### config.mk
export PLATFORM = ihp-sg13g2
export DESIGN_NAME = reg_bank_write_arbiter
export DESIGN_NICKNAME = d
export VERILOG_FILES = /design/src/rtl/reg_bank_write_arbiter.sv
export SDC_FILE = /design/constraint.sdc
export NUM_CORES = 1
export LEC_CHECK = 0
export BUFFER_PORTS_ARGS = -buffer_cell sg13g2_buf_2
export CAP_MARGIN = 20
export CORE_MARGIN = 25
export CORE_UTILIZATION = 40
export CTS_CLUSTER_SIZE = 6
export DETAILED_ROUTE_END_ITERATION = 12
export HOLD_SLACK_MARGIN = 0.15
export MAX_ROUTING_LAYER = Metal4
export PLACE_DENSITY = 0.78
export SLEW_MARGIN = 20
export SYNTH_ARGS = -nofsm -noshare
export SYNTH_HDL_FRONTEND = slang
export SYNTH_SLANG_ARGS = --single-unit
### constraint.sdc
create_clock -name clk -period 1.2 [get_ports clk]
set_input_delay 0.12 -clock clk [delete_from_list [all_inputs] [get_ports clk]]
set_output_delay 0.12 -clock clk [all_outputs]
set_load 0.005 [all_outputs]
### src/rtl/reg_bank_write_arbiter.sv
// Round-robin write scheduler: grants one requester at a time to a shared
// bank of enable-gated registers, with a fixed IDLE -> WRITE -> ACK sequence.
module reg_bank_write_arbiter #(
    parameter int N_REQ  = 4,
    parameter int WIDTH  = 8,
    parameter int N_REGS = 8,
    localparam int AW    = $clog2(N_REGS),
    localparam int IW    = $clog2(N_REQ)
) (
    input  logic                   clk,
    input  logic                   reset,
    input  logic [N_REQ-1:0]       req,
    input  logic [N_REQ*AW-1:0]    req_addr,
    input  logic [N_REQ*WIDTH-1:0] req_data,
    output logic [N_REQ-1:0]       ack,
    output logic [N_REGS-1:0]      reg_en,
    output logic [WIDTH-1:0]       reg_d,
    output logic                   busy,
    output logic [IW-1:0]          grant_id
);

    typedef enum logic [1:0] {
        S_IDLE  = 2'd0,
        S_WRITE = 2'd1,
        S_ACK   = 2'd2
    } state_t;

    state_t            r_state;
    state_t            w_state_nxt;
    logic [IW-1:0]     r_grant;
    logic [IW-1:0]     r_last;
    logic [AW-1:0]     r_addr;
    logic [WIDTH-1:0]  r_data;

    logic              w_found;
    logic [IW-1:0]     w_win;
    logic [IW-1:0]     w_idx;

    // Search starts one past the last completed grant and takes the first set bit.
    always_comb begin
        w_found = 1'b0;
        w_win   = '0;
        w_idx   = '0;
        for (int unsigned k = 1; k <= N_REQ; k++) begin
            w_idx = IW'((32'(r_last) + k) % 32'(N_REQ));
            if (!w_found && req[w_idx]) begin
                w_found = 1'b1;
                w_win   = w_idx;
            end
        end
    end

    always_ff @(posedge clk) begin
        if (reset) begin
            r_state <= S_IDLE;
        end else begin
            r_state <= w_state_nxt;
        end
    end

    always_comb begin
        w_state_nxt = r_state;
        ack         = '0;
        reg_en      = '0;
        reg_d       = '0;
        busy        = (r_state != S_IDLE);
        grant_id    = r_grant;
        case (r_state)
            S_IDLE: begin
                if (w_found) begin
                    w_state_nxt = S_WRITE;
                end
            end
            S_WRITE: begin
                reg_en[r_addr] = 1'b1;
                reg_d          = r_data;
                w_state_nxt    = S_ACK;
            end
            S_ACK: begin
                ack[r_grant] = 1'b1;
                w_state_nxt  = S_IDLE;
            end
            default: begin
                w_state_nxt = S_IDLE;
            end
        endcase
    end

    // Inputs are latched only on arbitration; priority rotates only on a completed ack.
    always_ff @(posedge clk) begin
        if (reset) begin
            r_grant <= '0;
            r_last  <= IW'(N_REQ - 1);
            r_addr  <= '0;
            r_data  <= '0;
        end else begin
            if (r_state == S_IDLE && w_found) begin
                r_grant <= w_win;
                r_addr  <= req_addr[int'(w_win)*AW +: AW];
                r_data  <= req_data[int'(w_win)*WIDTH +: WIDTH];
            end
            if (r_state == S_ACK) begin
                r_last <= r_grant;
            end
        end
    end

endmodule

### ihp-sg13g2_excerpts/config.mk
# From ihp-sg13g2/config.mk (excerpt)
# The design's config.mk overrides what is set with ?=.
export DONT_USE_CELLS += \
sg13g2_lgcp_1 \
sg13g2_sighold \
sg13g2_slgcp_1 \
sg13g2_dfrbp_2
export CORE_MARGIN ?= 17.5
export PLACE_DENSITY ?= 0.65
export MIN_ROUTING_LAYER    ?= Metal2
export MAX_ROUTING_LAYER    ?= Metal5
### ihp-sg13g2_excerpts/tech.lef
# From ihp-sg13g2/lef/sg13g2_tech.lef (excerpt)
LAYER Metal1
  TYPE ROUTING ;
  DIRECTION HORIZONTAL ;
  PITCH 0.42 ;
  WIDTH 0.16 ;
END Metal1
LAYER Metal2
  TYPE ROUTING ;
  DIRECTION VERTICAL ;
  PITCH 0.48 ;
  WIDTH 0.20 ;
END Metal2
LAYER Metal3
  TYPE ROUTING ;
  DIRECTION HORIZONTAL ;
  PITCH 0.42 ;
  WIDTH 0.20 ;
END Metal3
LAYER Metal4
  TYPE ROUTING ;
  DIRECTION VERTICAL ;
  PITCH 0.48 ;
  WIDTH 0.20 ;
END Metal4
LAYER Metal5
  TYPE ROUTING ;
  DIRECTION HORIZONTAL ;
  PITCH 0.42 ;
  WIDTH 0.20 ;
END Metal5
# From ihp-sg13g2/lef/sg13g2_stdcell.lef (excerpt)
SITE CoreSite
  CLASS CORE ;
  SIZE 0.48 BY 3.78 ;
END CoreSite
### ihp-sg13g2_excerpts/setRC.tcl
# From ihp-sg13g2/setRC.tcl (excerpt)
# Resistance in kohm and capacitance in pF, per um of wire. Final timing uses extracted values instead.
set_layer_rc -layer Metal2 -resistance 2.53519E-03 -capacitance 1.69121E-04
set_layer_rc -layer Metal3 -resistance 1.54329E-03 -capacitance 1.82832E-04
set_layer_rc -layer Metal4 -resistance 6.31424E-04 -capacitance 1.66454E-04
set_layer_rc -layer Metal5 -resistance 6.84051E-04 -capacitance 8.57431E-05
set_wire_rc -signal -resistance 2.07259E-03 -capacitance 1.73072E-04
set_wire_rc -clock -resistance 2.48603E-03 -capacitance 1.44812E-04
### ihp-sg13g2_excerpts/cells.lib
/* Excerpt of the cell library that the flow read, with its values unchanged. Cells: for some kinds
   of gate, the type with the most instances after synthesis of the first run. Some cells of the
   worst setup path after synthesis of the first run are included. Delay tables are given for some
   arcs of that path, cut to the rows and columns near its slews and loads. Of an arc's conditions,
   only those that set its delay on the path are kept. Further tables are examples, with their first
   few index points only. Other cells, attributes and tables are omitted. */
/* ihp-sg13g2/lib/sg13g2_stdcell_typ_1p20V_25C.lib */
library (sg13g2_stdcell_typ_1p20V_25C) {
  delay_model : table_lookup;
  capacitive_load_unit (1,pf);
  leakage_power_unit : "1pW";
  time_unit : "1ns";
  voltage_unit : "1V";
  nom_temperature : 25;
  nom_voltage : 1.2;
  operating_conditions (sg13g2_stdcell_typ_1p20V_25C) {
    process : 1;
    temperature : 25;
    voltage : 1.2;
  }
  lu_table_template (TIMING_DELAY_7x7ds1) {
    variable_1 : input_net_transition;
    variable_2 : total_output_net_capacitance;
  }
  power_lut_template (passive_POWER_7x1ds1) {
    variable_1 : input_transition_time;
  }
  cell (sg13g2_a21oi_2) {
    area : 14.5152;
    pin (Y) {
      direction : "output";
      function : "!((A1*A2)+B1)";
      timing () {
        related_pin : "A2";
        timing_sense : negative_unate;
        timing_type : combinational;
        cell_rise (TIMING_DELAY_7x7ds1) {
          index_1 ("0.0186, 0.0966");
          index_2 ("0.001, 0.0468, 0.078");
          values ( \
            "0.0509954, 0.185723, 0.276053", \
            "0.0785486, 0.218856, 0.309313" \
          );
        }
      }
    }
    pin (A1) {
      direction : "input";
      capacitance : 0.00581304;
      rise_capacitance : 0.00575811;
      fall_capacitance : 0.00586796;
    }
    pin (A2) {
      direction : "input";
      capacitance : 0.00608028;
      rise_capacitance : 0.00617136;
      fall_capacitance : 0.0059892;
    }
    pin (B1) {
      direction : "input";
      capacitance : 0.00564011;
      rise_capacitance : 0.00578165;
      fall_capacitance : 0.00549856;
    }
  }
  cell (sg13g2_buf_8) {
    area : 23.5872;
    pin (X) {
      direction : "output";
      function : "A";
      timing () {
        related_pin : "A";
        timing_sense : positive_unate;
        timing_type : combinational;
        cell_rise (TIMING_DELAY_7x7ds1) {
          index_1 ("0.0966, 0.174, 0.3294");
          index_2 ("0.001, 0.1872, 0.312");
          values ( \
            "0.0936785, 0.167695, 0.211413", \
            "0.118276, 0.194256, 0.23788", \
            "0.153844, 0.234287, 0.277558" \
          );
        }
      }
    }
    pin (A) {
      direction : "input";
      capacitance : 0.00856578;
      rise_capacitance : 0.00870885;
      fall_capacitance : 0.00842272;
    }
  }
  cell (sg13g2_dfrbpq_1) {
    area : 48.9888;
    cell_leakage_power : 510.516;
    pin (Q) {
      direction : "output";
      function : "IQ";
      timing () {
        related_pin : "CLK";
        timing_sense : non_unate;
        timing_type : rising_edge;
        cell_rise (TIMING_DELAY_7x7ds1) {
          index_1 ("0.0186, 0.0966");
          index_2 ("0.001, 0.0234, 0.039");
          values ( \
            "0.156312, 0.221556, 0.264872", \
            "0.193883, 0.259702, 0.303134" \
          );
        }
      }
    }
    pin (CLK) {
      direction : "input";
      capacitance : 0.00276968;
      rise_capacitance : 0.00296935;
      fall_capacitance : 0.00253673;
      internal_power () {
        rise_power (passive_POWER_7x1ds1) {
          index_1 ("0.0186, 0.0966");
          values ( \
            "0.0110468, 0.0106605" \
          );
        }
      }
    }
    pin (D) {
      direction : "input";
      capacitance : 0.00141962;
      rise_capacitance : 0.00140953;
      fall_capacitance : 0.00142972;
    }
    pin (RESET_B) {
      direction : "input";
      capacitance : 0.00508666;
      rise_capacitance : 0.00509659;
      fall_capacitance : 0.00507838;
    }
    ff (IQ,IQN) {
      clear : "RESET_B'";
      clocked_on : "CLK";
      next_state : "D";
    }
  }
  cell (sg13g2_mux2_2) {
    area : 19.9584;
    pin (X) {
      direction : "output";
      function : "(!S*A0)+(S*A1)";
      timing () {
        related_pin : "S";
        timing_sense : negative_unate;
        timing_type : combinational;
        when : "(A0 * !A1)";
        cell_fall (TIMING_DELAY_7x7ds1) {
          index_1 ("0.0186, 0.0966");
          index_2 ("0.001, 0.0468");
          values ( \
            "0.15996, 0.238554", \
            "0.193317, 0.272163" \
          );
        }
      }
    }
    pin (A0) {
      direction : "input";
      capacitance : 0.00277208;
      rise_capacitance : 0.00281155;
      fall_capacitance : 0.0027326;
    }
    pin (A1) {
      direction : "input";
      capacitance : 0.00287527;
      rise_capacitance : 0.00291488;
      fall_capacitance : 0.00283566;
    }
    pin (S) {
      direction : "input";
      capacitance : 0.00504218;
      rise_capacitance : 0.0050886;
      fall_capacitance : 0.00499575;
    }
  }
  cell (sg13g2_nand2b_1) {
    area : 9.072;
    cell_leakage_power : 128.618;
    pin (Y) {
      direction : "output";
      function : "!(!A_N*B)";
      timing () {
        related_pin : "A_N";
        timing_sense : positive_unate;
        timing_type : combinational;
        cell_rise (TIMING_DELAY_7x7ds1) {
          index_1 ("0.0186, 0.0966, 0.174");
          index_2 ("0.001, 0.0234, 0.039");
          values ( \
            "0.0520899, 0.117563, 0.161084", \
            "0.0854411, 0.151485, 0.195193", \
            "0.106475, 0.173123, 0.216762" \
          );
        }
      }
    }
    pin (A_N) {
      direction : "input";
      capacitance : 0.00224218;
      rise_capacitance : 0.0022721;
      fall_capacitance : 0.00221226;
    }
    pin (B) {
      direction : "input";
      capacitance : 0.00302537;
      rise_capacitance : 0.00314371;
      fall_capacitance : 0.00290704;
    }
  }
  cell (sg13g2_nand3_1) {
    area : 9.072;
    pin (Y) {
      direction : "output";
      function : "!(A*B*C)";
      timing () {
        related_pin : "B";
        timing_sense : negative_unate;
        timing_type : combinational;
        cell_fall (TIMING_DELAY_7x7ds1) {
          index_1 ("0.0186, 0.0966, 0.174");
          index_2 ("0.001, 0.0234, 0.039");
          values ( \
            "0.0533148, 0.188643, 0.281644", \
            "0.0793009, 0.223065, 0.316535", \
            "0.0964369, 0.254611, 0.349713" \
          );
        }
      }
    }
    pin (A) {
      direction : "input";
      capacitance : 0.00287977;
      rise_capacitance : 0.00291574;
      fall_capacitance : 0.0028438;
    }
    pin (B) {
      direction : "input";
      capacitance : 0.00300949;
      rise_capacitance : 0.00311491;
      fall_capacitance : 0.00290407;
    }
    pin (C) {
      direction : "input";
      capacitance : 0.00297917;
      rise_capacitance : 0.00310025;
      fall_capacitance : 0.00285809;
    }
  }
  cell (sg13g2_nor2_1) {
    area : 7.2576;
    cell_leakage_power : 82.9235;
    pin (Y) {
      direction : "output";
      function : "!(A+B)";
    }
    pin (A) {
      direction : "input";
      capacitance : 0.00304068;
      rise_capacitance : 0.00301218;
      fall_capacitance : 0.00306918;
    }
    pin (B) {
      direction : "input";
      capacitance : 0.00291906;
      rise_capacitance : 0.00299277;
      fall_capacitance : 0.00284534;
    }
  }
  cell (sg13g2_o21ai_1) {
    area : 9.072;
    pin (Y) {
      direction : "output";
      function : "!((A1+A2)*B1)";
      timing () {
        related_pin : "B1";
        timing_sense : negative_unate;
        timing_type : combinational;
        when : "(!A1 * A2)";
        cell_fall (TIMING_DELAY_7x7ds1) {
          index_1 ("0.0186, 0.0966, 0.174");
          index_2 ("0.001, 0.0234");
          values ( \
            "0.0305325, 0.125421", \
            "0.0513187, 0.164905", \
            "0.0623565, 0.198658" \
          );
        }
      }
    }
    pin (A1) {
      direction : "input";
      capacitance : 0.00337155;
      rise_capacitance : 0.00346418;
      fall_capacitance : 0.00327892;
    }
    pin (A2) {
      direction : "input";
      capacitance : 0.0033406;
      rise_capacitance : 0.00352754;
      fall_capacitance : 0.00315366;
    }
    pin (B1) {
      direction : "input";
      capacitance : 0.00320963;
      rise_capacitance : 0.00329962;
      fall_capacitance : 0.00311964;
    }
  }
}
* After elaboration in Yosys (flattened, before gate mapping)
Cells that the tools add are included.
Cells by class: add/subtract/negate cells 4, $mul 1, div/mod/pow operators 0, order comparisons 8, equal/unequal tests 3, shift operators 2, multiplexer cells 25, bitwise operators 0, reduce and logical (&&, ||, !) cells 11
Operator list (count):
- $shiftx 32x6->8 | 1
- $mux 8 | 2
- $lt 2x3->1 const B | 5
- $shiftx 12x5->3 | 1
- $mux 1 | 10
- $mux 2 | 5
- $bmux 1 s2 | 4
- $logic_and 1x1->1 | 6
- $add 2x1->2 const B | 2
- $add 2x2->2 const B | 2
- $lt 3x4->1 const B | 1
- $mul 2x2->4 const B | 1
- $mux 4 | 1
- $pmux 2 s2 | 1
- $demux 1 s3 | 1
- $ge 3x1->1 const B | 1
- $logic_not 1->1 | 3
- $demux 1 s2 | 1
- $eq 2x1->1 const B | 1
- $eq 2x2->1 const B | 1
- $ge 2x1->1 const B | 1
- $logic_not 2->1 | 1
- $ne 2x2->1 const B | 1
- $reduce_bool 2->1 | 1
Storage, ports and cells: register bits after elaboration 17, latch bits 0, memory bits (writable) 0, bits in read-only memories 0, word-level logic and storage cells 59, memories 0

* Depth between registers and ports, before layout
Gate-level depths: netlist of the first run.
depth after elaboration 15, depth in mapped cells 7, depth with buffers taken out 6

* Least setup slack after synthesis of the first run
OpenSTA, ideal clock, no wires.
path type register to register, from register r_last[0], to register r_data[0], setup time 122 ps, data arrival time 939 ps, path slack 139 ps, stages on the path, launching flop included 8, path buffers 1, path through dfrbpq_1 -> nand2b_1 -> nand3_1 -> a21oi_2 -> buf_8 -> mux2_2 -> a22oi_1 -> o21ai_1
On the way: cells in the longest elaborated chain, start to end 14
RTL lines:
- start, declared | line 31 | logic [IW-1:0] r_last;
- start signal, assigned | line 93 | r_last <= IW'(N_REQ - 1);
- start signal, assigned | line 103 | r_last <= r_grant;
- $add 2x1->2 | line 45 | w_idx = IW'((32'(r_last) + k) % 32'(N_REQ));
- $bmux 1 s2 | line 46 | if (!w_found && req[w_idx]) begin
- $mux 1 (not written as such) | line 46
- $mux 1 | line 46
- $logic_not 1->1 | line 46
- $logic_and 1x1->1 | line 46
- $mux 1 | line 46
- $logic_not 1->1 | line 46
- $logic_and 1x1->1 | line 46
- $mux 1 | line 46
- $logic_not 1->1 | line 46
- $logic_and 1x1->1 | line 46
- $mux 2 or $mux 1 (tied branches) | line 46
- $shiftx 32x6->8 or $logic_and 1x1->1 (tied branches) | line 100, 97
- end signal, assigned | line 100 | r_data <= req_data[int'(w_win)*WIDTH +: WIDTH];
- end, declared | line 33 | logic [WIDTH-1:0] r_data;
Several ways; a longest one is shown, not always the timed one. The select of a mux whose other input is x is not followed. A chain may end at the register's enable or synchronous reset.

* Final worst setup path of the first run
from register r_last[0], to register r_data[5]
The elaborated chain is that of the path after synthesis.

* Cells and area after synthesis of the first run, for the excerpt's cell types
Instances and area:
- nor2_1 | count 22, area of all instances 159.7 um^2
- dfrbpq_1 | count 17, area of all instances 832.8 um^2
- nand2b_1 | count 15, area of all instances 136.1 um^2
- mux2_2 | count 8, area of all instances 159.7 um^2
- o21ai_1 | count 7, area of all instances 63.5 um^2
- nand3_1 | count 5, area of all instances 45.4 um^2
- buf_8 | count 2, area of all instances 47.2 um^2
- a21oi_2 | count 1, area of all instances 14.5 um^2
- types not in the excerpt (18) | count 76, area of all instances 898.0 um^2
- all cells | count 153, area of all instances 2356.8 um^2

* Worst setup path after synthesis of the first run, arc by arc
OpenSTA, ideal clock, no wires.
Launch: path type register to register, launch clock arrival 0.0000 ns
Arcs:
- dfrbpq_1 | timing arc CLK -> Q, transitions rise -> rise, slew at the input 0.0000 ns, fanout 3, load 0.0075 pF, cell delay 0.1662 ns
- nand2b_1 | timing arc A_N -> Y, transitions rise -> rise, slew at the input 0.0420 ns, fanout 2, load 0.0057 pF, cell delay 0.0758 ns
- nand3_1 | timing arc B -> Y, transitions rise -> fall, slew at the input 0.0363 ns, fanout 1, load 0.0060 pF, cell delay 0.0898 ns
- a21oi_2 | timing arc A2 -> Y, transitions fall -> rise, slew at the input 0.0808 ns, fanout 5, load 0.0327 pF, cell delay 0.1692 ns
- buf_8 | timing arc A -> X, transitions rise -> rise, slew at the input 0.1612 ns, fanout 10, load 0.0509 pF, cell delay 0.1345 ns
- mux2_2 | timing arc S -> X, transitions rise -> fall, slew at the input 0.0443 ns, fanout 1, load 0.0030 pF, cell delay 0.1745 ns
- a22oi_1 | timing arc A2 -> Y, transitions fall -> rise, slew at the input 0.0364 ns, fanout 1, load 0.0033 pF, cell delay 0.0818 ns
- o21ai_1 | timing arc B1 -> Y, transitions rise -> fall, slew at the input 0.0721 ns, fanout 1, load 0.0014 pF, cell delay 0.0468 ns
End of the path: data arrival time 0.9386 ns, required time 1.0776 ns, path slack 0.1391 ns

==> flow_summary.toml, run 1 <==
[status]
status = "complete, no violations"

[clock_network]
clk_pin_slew_ps = 40
numCtsBuffers = 5
cts_htree_levels = 2
clockBufferDepth = 2
cts.sinks = 17
cts_tree = "built"
clk_latency_ps = 190
clockRootBuffer = "buf_4"

[hold_path]
hold_path.class = "primary input to flip-flop"
hp-start = "req_data[23]"

[global_route]
antenna_found_initial = 0
overflow = 0
gr-usage-all-layers_pct = 7.49
grt_pass1_wl_um = 9300
grt_pass1_vias = 1453
grt_max_degree = 9

[sta]
tightest_slew_ps = 216
setup_viol_count_final = 0
finalSetupTns_ps = 0
setup_slack_ps = 65.1
slew_violations = 0
drv_fanout = 0
period_share_pct = 94.6
final.min_clock_period_ps = 1130
clock_skew_ps = 4.92
fmax_ghz = 0.881
slew_headroom_pct = 91.4
hold_viol = 0

[yosys]
synth_area_um2 = 2360
ys_types = 26
synth_mux_area_share_pct = 17.6
yosys.area.top_type = "dfrbpq_1"
synth_compound_area_share_pct = 5.46
synth_top_area_share_pct = 35.3
ys_seq_area_share_pct = 35.3
ys.flop_type = "dfrbpq_1"
synth.most_common_cell = "nor2_1"
ys_warn_count = 1
synth_common_cells = "nor2_1, dfrbpq_1, nand2b_1"
synth_comb_area_leader = "simple AND/OR/NAND/NOR gates"
synth_xor_area_share_pct = 0
synth_area_leaders = "dfrbpq_1, mux2_1, mux2_2"
synth-seq-cells = 17
synthCells = 153
synth-simple-area-share_pct = 37.0
avgSynthCellArea_um2 = 15.4

[job]
maxCapViolations = 0

[finish]
area_growth_pct = 41.3
n_antenna_cell = 0
drive_above_1_share_pct = 37.4
fin_nets = 311
fillCellCount = 323

[setup_path]
startpoint_type = "flip-flop"
cp-end-kind = "flip-flop"
crit_arrival_ps = 1200
r2r-start = "r_last[0]"
startpoint = "r_last[0]"
path_class = "flip-flop to flip-flop"
critPathMaxFanout = 8
cp.required_ps = 1270

[pwr]
p_leak_uw = 0.150
peakVddDrop_mv = 4.70
pwr_density_cell_nw_per_um2 = 486

[die]
coreArea_um2 = 5480
num_rows = 19
die_area_um2 = 16100
initial_core_util_pct = 43.0
die_h_um = 127
io_pins = 73
die_x_um = 127
taps = 0

[drt]
num_vias = 1323
postRouteAntennaNets = 0
viasPerCell = 5.05
drc_errors = 0
firstDrtPassIters = 4
wirelength_metal2_um = 3530
route.metal3.wl_um = 2760
drt_iter0_drc = 52
routed_wl_um = 6350
wl_metal4_um = 64
post_drt_wl_per_cell_um = 24.2

[placement]
dp_hpwl_um = 5360
preCtsSetupSlack_ps = 73.5
numPortBuffers = 72
gp_congestion = 0.694
layer usage:
layer,global-route usage [%],share of wire [%]
Metal2,13.7,56
Metal3,8.48,43
Metal4,0,1.0
Metal5,-,0
final cells by class:
cell class | count | area [um^2] | area share, %
Multi-Input combinational cell | 128 | 1420 | 42.7
Timing Repair Buffer | 91 | 856 | 25.7
Sequential cell | 17 | 835 | 25.1
Tie cell | 17 | 123 | 3.71
Clock buffer | 5 | 72.6 | 2.18
Clock inverter | 3 | 16.3 | 0.490
Inverter | 1 | 5.44 | 0.163
critical path, cell delays in order (launching register included):
cell and delay [ps]:
dfrbpq_2 200, nand2b_1 80, nand3b_1 110, a21oi_2 130
buf_8 110, buf_1 80, mux2_1 160, a22oi_1 90
o21ai_1 60
power by group:
| part | internal, uW | switching [uW] |
|---|---|---|
| sequential | 846 | 33.3 |
| combinational | 257 | 178 |
| clock | 161 | 145 |
per-stage QoR:
stage | utilization, % | power, uW | area [um^2] | hold WS, ps | cells
floorplan | - | 1150 | 2470 | 185 | 169
global placement | 57.9 | 1300 | 3170 | 292 | 248
detailed placement | 57.9 | 1310 | 3170 | 291 | 248
CTS | 59.8 | 1610 | 3280 | 212 | 257
global route | 60.7 | 1710 | 3330 | 222 | 262
finish | 60.7 | 1620 | 3330 | 218 | 262
sequential cells by signal (all words and copies together) (netlist names):
signal,count
grant_id,2
r_addr,3
r_data,8
r_last,2
r_state,2
cells by family (layout without fill, tap and decap cells):
| logic type | Yosys count | in the layout |
|---|---|---|
| other cells | 1 | 17 |
| simple gates | 93 | 93 |
| compound gates | 13 | 13 |
| buf+inv | 7 | 100 |
| flops | 17 | 17 |
| mux | 22 | 22 |
cells in the final DEF (no fill, tap or decap):
master         instances
a21oi_2                1
nor4_2                 4
o21ai_1                7
nor2_2                 2
nand2_1               10
or3_1                  1
nand2b_1              15
or2_1                  5
inv_1                  4
dlygate4sd3_1          1
and2_1                 8
buf_2                 72
nor3_1                 7
dfrbpq_2               1
mux2_1                14
tiehi                 17
a21oi_1                2
buf_1                 14
a22oi_1                3
nor2_1                21
nor2b_2                1
nor4_1                 2
buf_4                  6
nor2b_1                5
dfrbpq_1              16
nand3_1                5
nand3b_1               6
buf_8                  3
and3_1                 1
mux2_2                 8
repair_timing:
| action | CTS | global route |
|---|---|---|
| setup endpoints to repair | 0 | 12 |
| setup buffers | 0 | 5 |
| hold buffers | 1 | 0 |
| gates resized for setup | 0 | 4 |
| hold endpoints to repair | 2 | 0 |
final timing paths:
| path | endpoint | slack, ps | depth (start not counted) |
|---|---|---|---|
| hold reg to reg | r_data[3] | 330 | 2 |
| setup reg to reg | r_data[5] | 70 | 8 |
| hold / removal | r_data[7] | 220 | 4 |
| setup / recovery | r_data[5] | 70 | 8 |
Power figures use the tool's default switching activity.
==> run 2, diff against run 1 <==
- CORE_MARGIN: 25 -> 20
- SKIP_CTS_REPAIR_TIMING: not set -> 1
==> run 2 against run 1 <==
Against the previous run: cell area decreased by 0.76%; final cell count fell by 0.38%; total power decreased by 0.69%; critical path type unchanged; largest cell class unchanged; highest routed layer unchanged.
==> flow_summary.toml, run 2 (same netlist as run 1, synthesis figures left out) <==
[hold_path]
whs_path_depth = 4
hold_path.class = "primary input to flip-flop"
holdPathEnd = "r_data[4]"
hp-start = "req_data[20]"

[pwr]
peakVddDrop_mv = 4.41
p_leak_uw = 0.153
pwr_density_cell_nw_per_um2 = 487

[finish]
regMostFlops = "r_data"
reg.largest.list = "r_data x8, r_addr x3"
final_common_cell = "buf_2"
drive_above_1_share_pct = 37.2
final_util_pct = 60.3
final_area_um2 = 3300
area_growth_pct = 40.2
fin_cells = 261
multi_input_area_um2 = 1420
mostFrequentLayoutCells = "buf_2, nor2_1, tiehi"
fillCellCount = 313
fin_nets = 310
regArea_um2 = 835
largest_register_ffs = 8
n_antenna_cell = 0

[global_route]
overflow = 0
grt_pass1_vias = 1399
grt_pass1_wl_um = 9010
grt_max_degree = 9
gr-usage-all-layers_pct = 8.41
antenna_found_initial = 0

[clock_network]
clk_pin_slew_ps = 40
cts_htree_levels = 2
clockRootBuffer = "buf_4"
numCtsBuffers = 5
cts_tree = "built"
clockBufferDepth = 2
clk_latency_ps = 190
cts.sinks = 17

[placement]
placed_cells = 248
numPortBuffers = 72
gp_congestion = 0.695
dp_hpwl_um = 5100
preCtsSetupSlack_ps = 34.6
placed_cell_area_um2 = 3160

[sta]
period_share_pct = 95.1
drv_fanout = 0
fmax_ghz = 0.876
clock_skew_ps = 2.18
slew_violations = 0
hold_viol = 0
setup_viol_count_final = 0
tightest_slew_ps = 221
slew_headroom_pct = 91.2
rsz0062_at_grt = "yes"
final.min_clock_period_ps = 1140
setup_slack_ps = 58.4

[die]
die_area_um2 = 13600
die_x_um = 117
taps = 0
coreArea_um2 = 5480
initial_core_util_pct = 43.0
num_rows = 19
die_h_um = 117
io_pins = 73

[drt]
viasPerCell = 5.08
postRouteAntennaNets = 0
num_vias = 1327
routed_wl_um = 6020
firstDrtPassIters = 4
drt_iter0_drc = 62
post_drt_wl_per_cell_um = 23.1
drc_errors = 0

[setup_path]
crit_path_top_delay_cell = "dfrbpq_2"
ff2ff_path_depth = 7
startpoint_type = "flip-flop"
cp.required_ps = 1270
r2r_end = "r_addr[0]"
critPathMaxFanout = 6
r2r-start = "r_last[0]"
path_class = "flip-flop to flip-flop"
cp_slowest_stage_delay_ps = 190
ff2ff_setup_slack_ps = 60
crit_chain = "nand2b_1 -> nand3b_1 -> a21oi_2 -> buf_4 -> mux2_2 -> nor2_1 -> nor4_2"
cp-end-kind = "flip-flop"
crit_arrival_ps = 1210

[status]
status = "complete, no violations"

[job]
maxCapViolations = 0
==> run 2: cell count changes in the layout (fill, tap and decap cells not counted), sizes merged <==
cell,previous run,this run
buf,95,94
==> run 2: layout make-up <==
class	count	share of cell area, %
Inverter	1	0.165
Sequential cell	17	25.3
Clock inverter	3	0.494
Multi-Input combinational cell	128	42.9
Clock buffer	5	2.20
Tie cell	17	3.73
Timing Repair Buffer	90	25.3
==> run 2: how the worst max path moves through the flow <==
stage	startpoint	end	slack [ps]	cells past startpoint
floorplan	r_last[0]	r_data[0]	140	7
finish	r_last[0]	r_addr[0]	60	7
global route	r_last[0]	r_data[6]	-3	7
detailed placement	r_last[0]	r_addr[0]	30	7
CTS	r_last[0]	r_data[1]	20	7
global placement	r_last[0]	r_data[6]	40	7
==> run 2: power breakdown <==
group | switching (uW) | total [uW] | internal (uW)
logic | 176 | 424 | 248
registers | 33.9 | 879 | 846
clock network | 143 | 304 | 161
==> run 2: metrics by stage <==
stage,power (uW),setup TNS (ps),hold slack (ps)
6_report,1610,0,216
5_1_grt,1690,-4.96,219
4_1_cts,1610,0,132
3_5_place_dp,1300,0,323
3_3_place_gp,1290,0,320
2_1_floorplan,1150,0,185
==> run 2: critical path: cells and delay by family (launching register included) <==
family / cells / cell delay, ps
and+or+nand+nor: 4 / 320
muxes: 1 / 180
buffers and inverters: 1 / 160
DFF: 1 / 190
AOI/OAI and AO/OA: 1 / 160
==> run 2: routing by layer <==
layer | vias to the layer above | global-route usage (%) | wire length [um]
Metal5 | - | - | 0
Metal4 | 0 | 0 | 94
Metal3 | 13 | 8.93 | 2460
Metal2 | 573 | 16.1 | 3460
Metal1 | 741 | - | -
==> run 3, diff against run 2 <==
- CORE_UTILIZATION: 40 -> 43
- PLACE_DENSITY: 0.78 -> 0.85
- clock period: 1.2 -> 1 ns (I/O delays scaled with it)
==> run 3 against run 2 <==
Against the previous run: the flow now finishes with violations (setup timing); non-clock buffer count up 23; cell area grew 8.5%; first-iteration DRC count shrank 11%; via count up 4.8%; count of clock-buffer cells in the layout unchanged; clock power increased by 21%; register-to-register slack worse by 220 ps; hold slack lost 22 ps; clock skew increased by 4.2 ps; critical path depth unchanged; maximum frequency shrank 1.5%; critical endpoint unchanged.
==> flow_summary.toml, run 3 (same netlist as run 1, synthesis figures left out) <==
[status]
status = "finished with violations"
violations = "setup timing"

[sta]
drv_fanout = 0
hold_viol = 0
period_share_pct = 116
finalSetupTns_ps = -1670
final.min_clock_period_ps = 1160
setup_viol_count_final = 19
slew_headroom_pct = 91.4
setup_slack_ps = -159
tightest_slew_ps = 216
rsz0062_at_grt = "yes"
clock_skew_ps = 6.43
fmax_ghz = 0.863
hold_ws_ps = 194
slew_violations = 0

[finish]
largest_register_ffs = 8
area_growth_pct = 52.1
mostFrequentLayoutCells = "buf_2, buf_1, tiehi"
n_antenna_cell = 0
drive_above_1_share_pct = 43.7
final_common_cell = "buf_2"
final_util_pct = 71.8
fillCellCount = 247
fin_nets = 333
fin_cells = 284
reg.largest.list = "r_data x8, r_addr x3"
regMostFlops = "r_data"

[die]
die_area_um2 = 13000
die_x_um = 114
coreArea_um2 = 5000
initial_core_util_pct = 47.2
die_h_um = 114
num_rows = 18
io_pins = 73
taps = 0

[setup_path]
startpoint = "r_last[0]"
path_class = "flip-flop to flip-flop"
cp-end-kind = "flip-flop"
r2r_end = "r_addr[0]"
ff2ff_path_depth = 7
cp_slowest_stage_delay_ps = 200
startpoint_type = "flip-flop"
ff2ff_setup_slack_ps = -160
critPathMaxFanout = 6
crit_chain = "nand2b_1 -> nand3_1 -> a21oi_2 -> buf_1 -> mux2_2 -> nor2_1 -> nor4_2"
crit_arrival_ps = 1220
cp.required_ps = 1060
crit_end = "r_addr[0]"
crit_path_top_delay_cell = "dfrbpq_2"
r2r-start = "r_last[0]"

[clock_network]
cts_htree_levels = 2
cts_tree = "built"
numCtsBuffers = 5
cts.sinks = 17
clk_latency_ps = 190
clockRootBuffer = "buf_4"
clk_pin_slew_ps = 40
clockBufferDepth = 2

[pwr]
p_leak_uw = 0.113
peakVddDrop_mv = 4.22
clkPwrFrac_pct = 18.3
comb_power_share_pct = 28.9
p_switching_uw = 459
p_sw_share_pct = 22.9
p_seq_share_pct = 52.8
pwr_density_cell_nw_per_um2 = 559
internal_power_uw = 1550

[global_route]
overflow = 0
grt_max_degree = 9
grt_pass1_vias = 1491
gr-usage-all-layers_pct = 9.58
antenna_found_initial = 0
grt_pass1_wl_um = 9560

[drt]
wirelength_metal2_um = 3620
wl_metal4_um = 113
post_drt_wl_per_cell_um = 22.9
postRouteAntennaNets = 0
drc_errors = 0
firstDrtPassIters = 4
routed_wl_um = 6490
route.metal3.wl_um = 2750
highest_layer = "Metal4"
drt_iter0_drc = 55
num_vias = 1391
viasPerCell = 4.90

[placement]
numPortBuffers = 72
gp_congestion = 0.732
dp_hpwl_um = 5240
placed_cells = 264

[job]
maxCapViolations = 0

[hold_path]
hold_path.class = "primary input to flip-flop"
==> run 3: cell type report <==
class	count	area (um^2)	area share, %
multi-input cells	128	1510	42.1
clock buffers	5	72.6	2.02
inverters	1	5.44	0.152
repair buffers	113	1030	28.6
tie cells	17	123	3.44
flip-flops and latches	17	835	23.3
clock inverters	3	16.3	0.455
==> run 3: power groups by stage <==
| stage | combinational, uW | sequential (uW) | clock (uW) |
|---|---|---|---|
| global placement | 513 | 1060 | 0 |
| floorplan | 340 | 1050 | 0 |
| CTS | 526 | 1050 | 371 |
| finish | 580 | 1060 | 367 |
| global route | 633 | 1060 | 400 |
| detailed placement | 524 | 1060 | 0 |
==> run 3: worst min-delay path by stage <==
stage               cells past startpoint  slack [ps]           to    startpoint
CTS                                     2          50  grant_id[1]         reset
detailed placement                      2         250  grant_id[1]         reset
global placement                        2         250  grant_id[1]         reset
floorplan                               1         170   r_state[0]         reset
global route                            4         200    r_data[2]  req_data[18]
finish                                  4         190    r_data[7]   req_data[7]
==> run 3: per-stage QoR <==
step,power [uW],instance area [um^2],setup slack (ps)
finish,2010,3590,-159
global route,2100,3590,-259
CTS,1950,3370,-180
detailed placement,1580,3280,-158
global placement,1570,3280,-118
floorplan,1390,2490,-60.9
==> run 3: worst max-delay path: cells and delay by family, from the launching register on <==
family / cells / cell delay [ps]
and+or+nand+nor: 4 / 340
DFF: 1 / 200
buffers and inverters: 1 / 140
AOI/OAI and AO/OA: 1 / 180
muxes: 1 / 190
==> run 3: routing by layer <==
metal	vias to the layer above	track usage [%]
Metal5	-	-
Metal4	0	0
Metal3	18	10.6
Metal2	590	17.9
Metal1	783	-
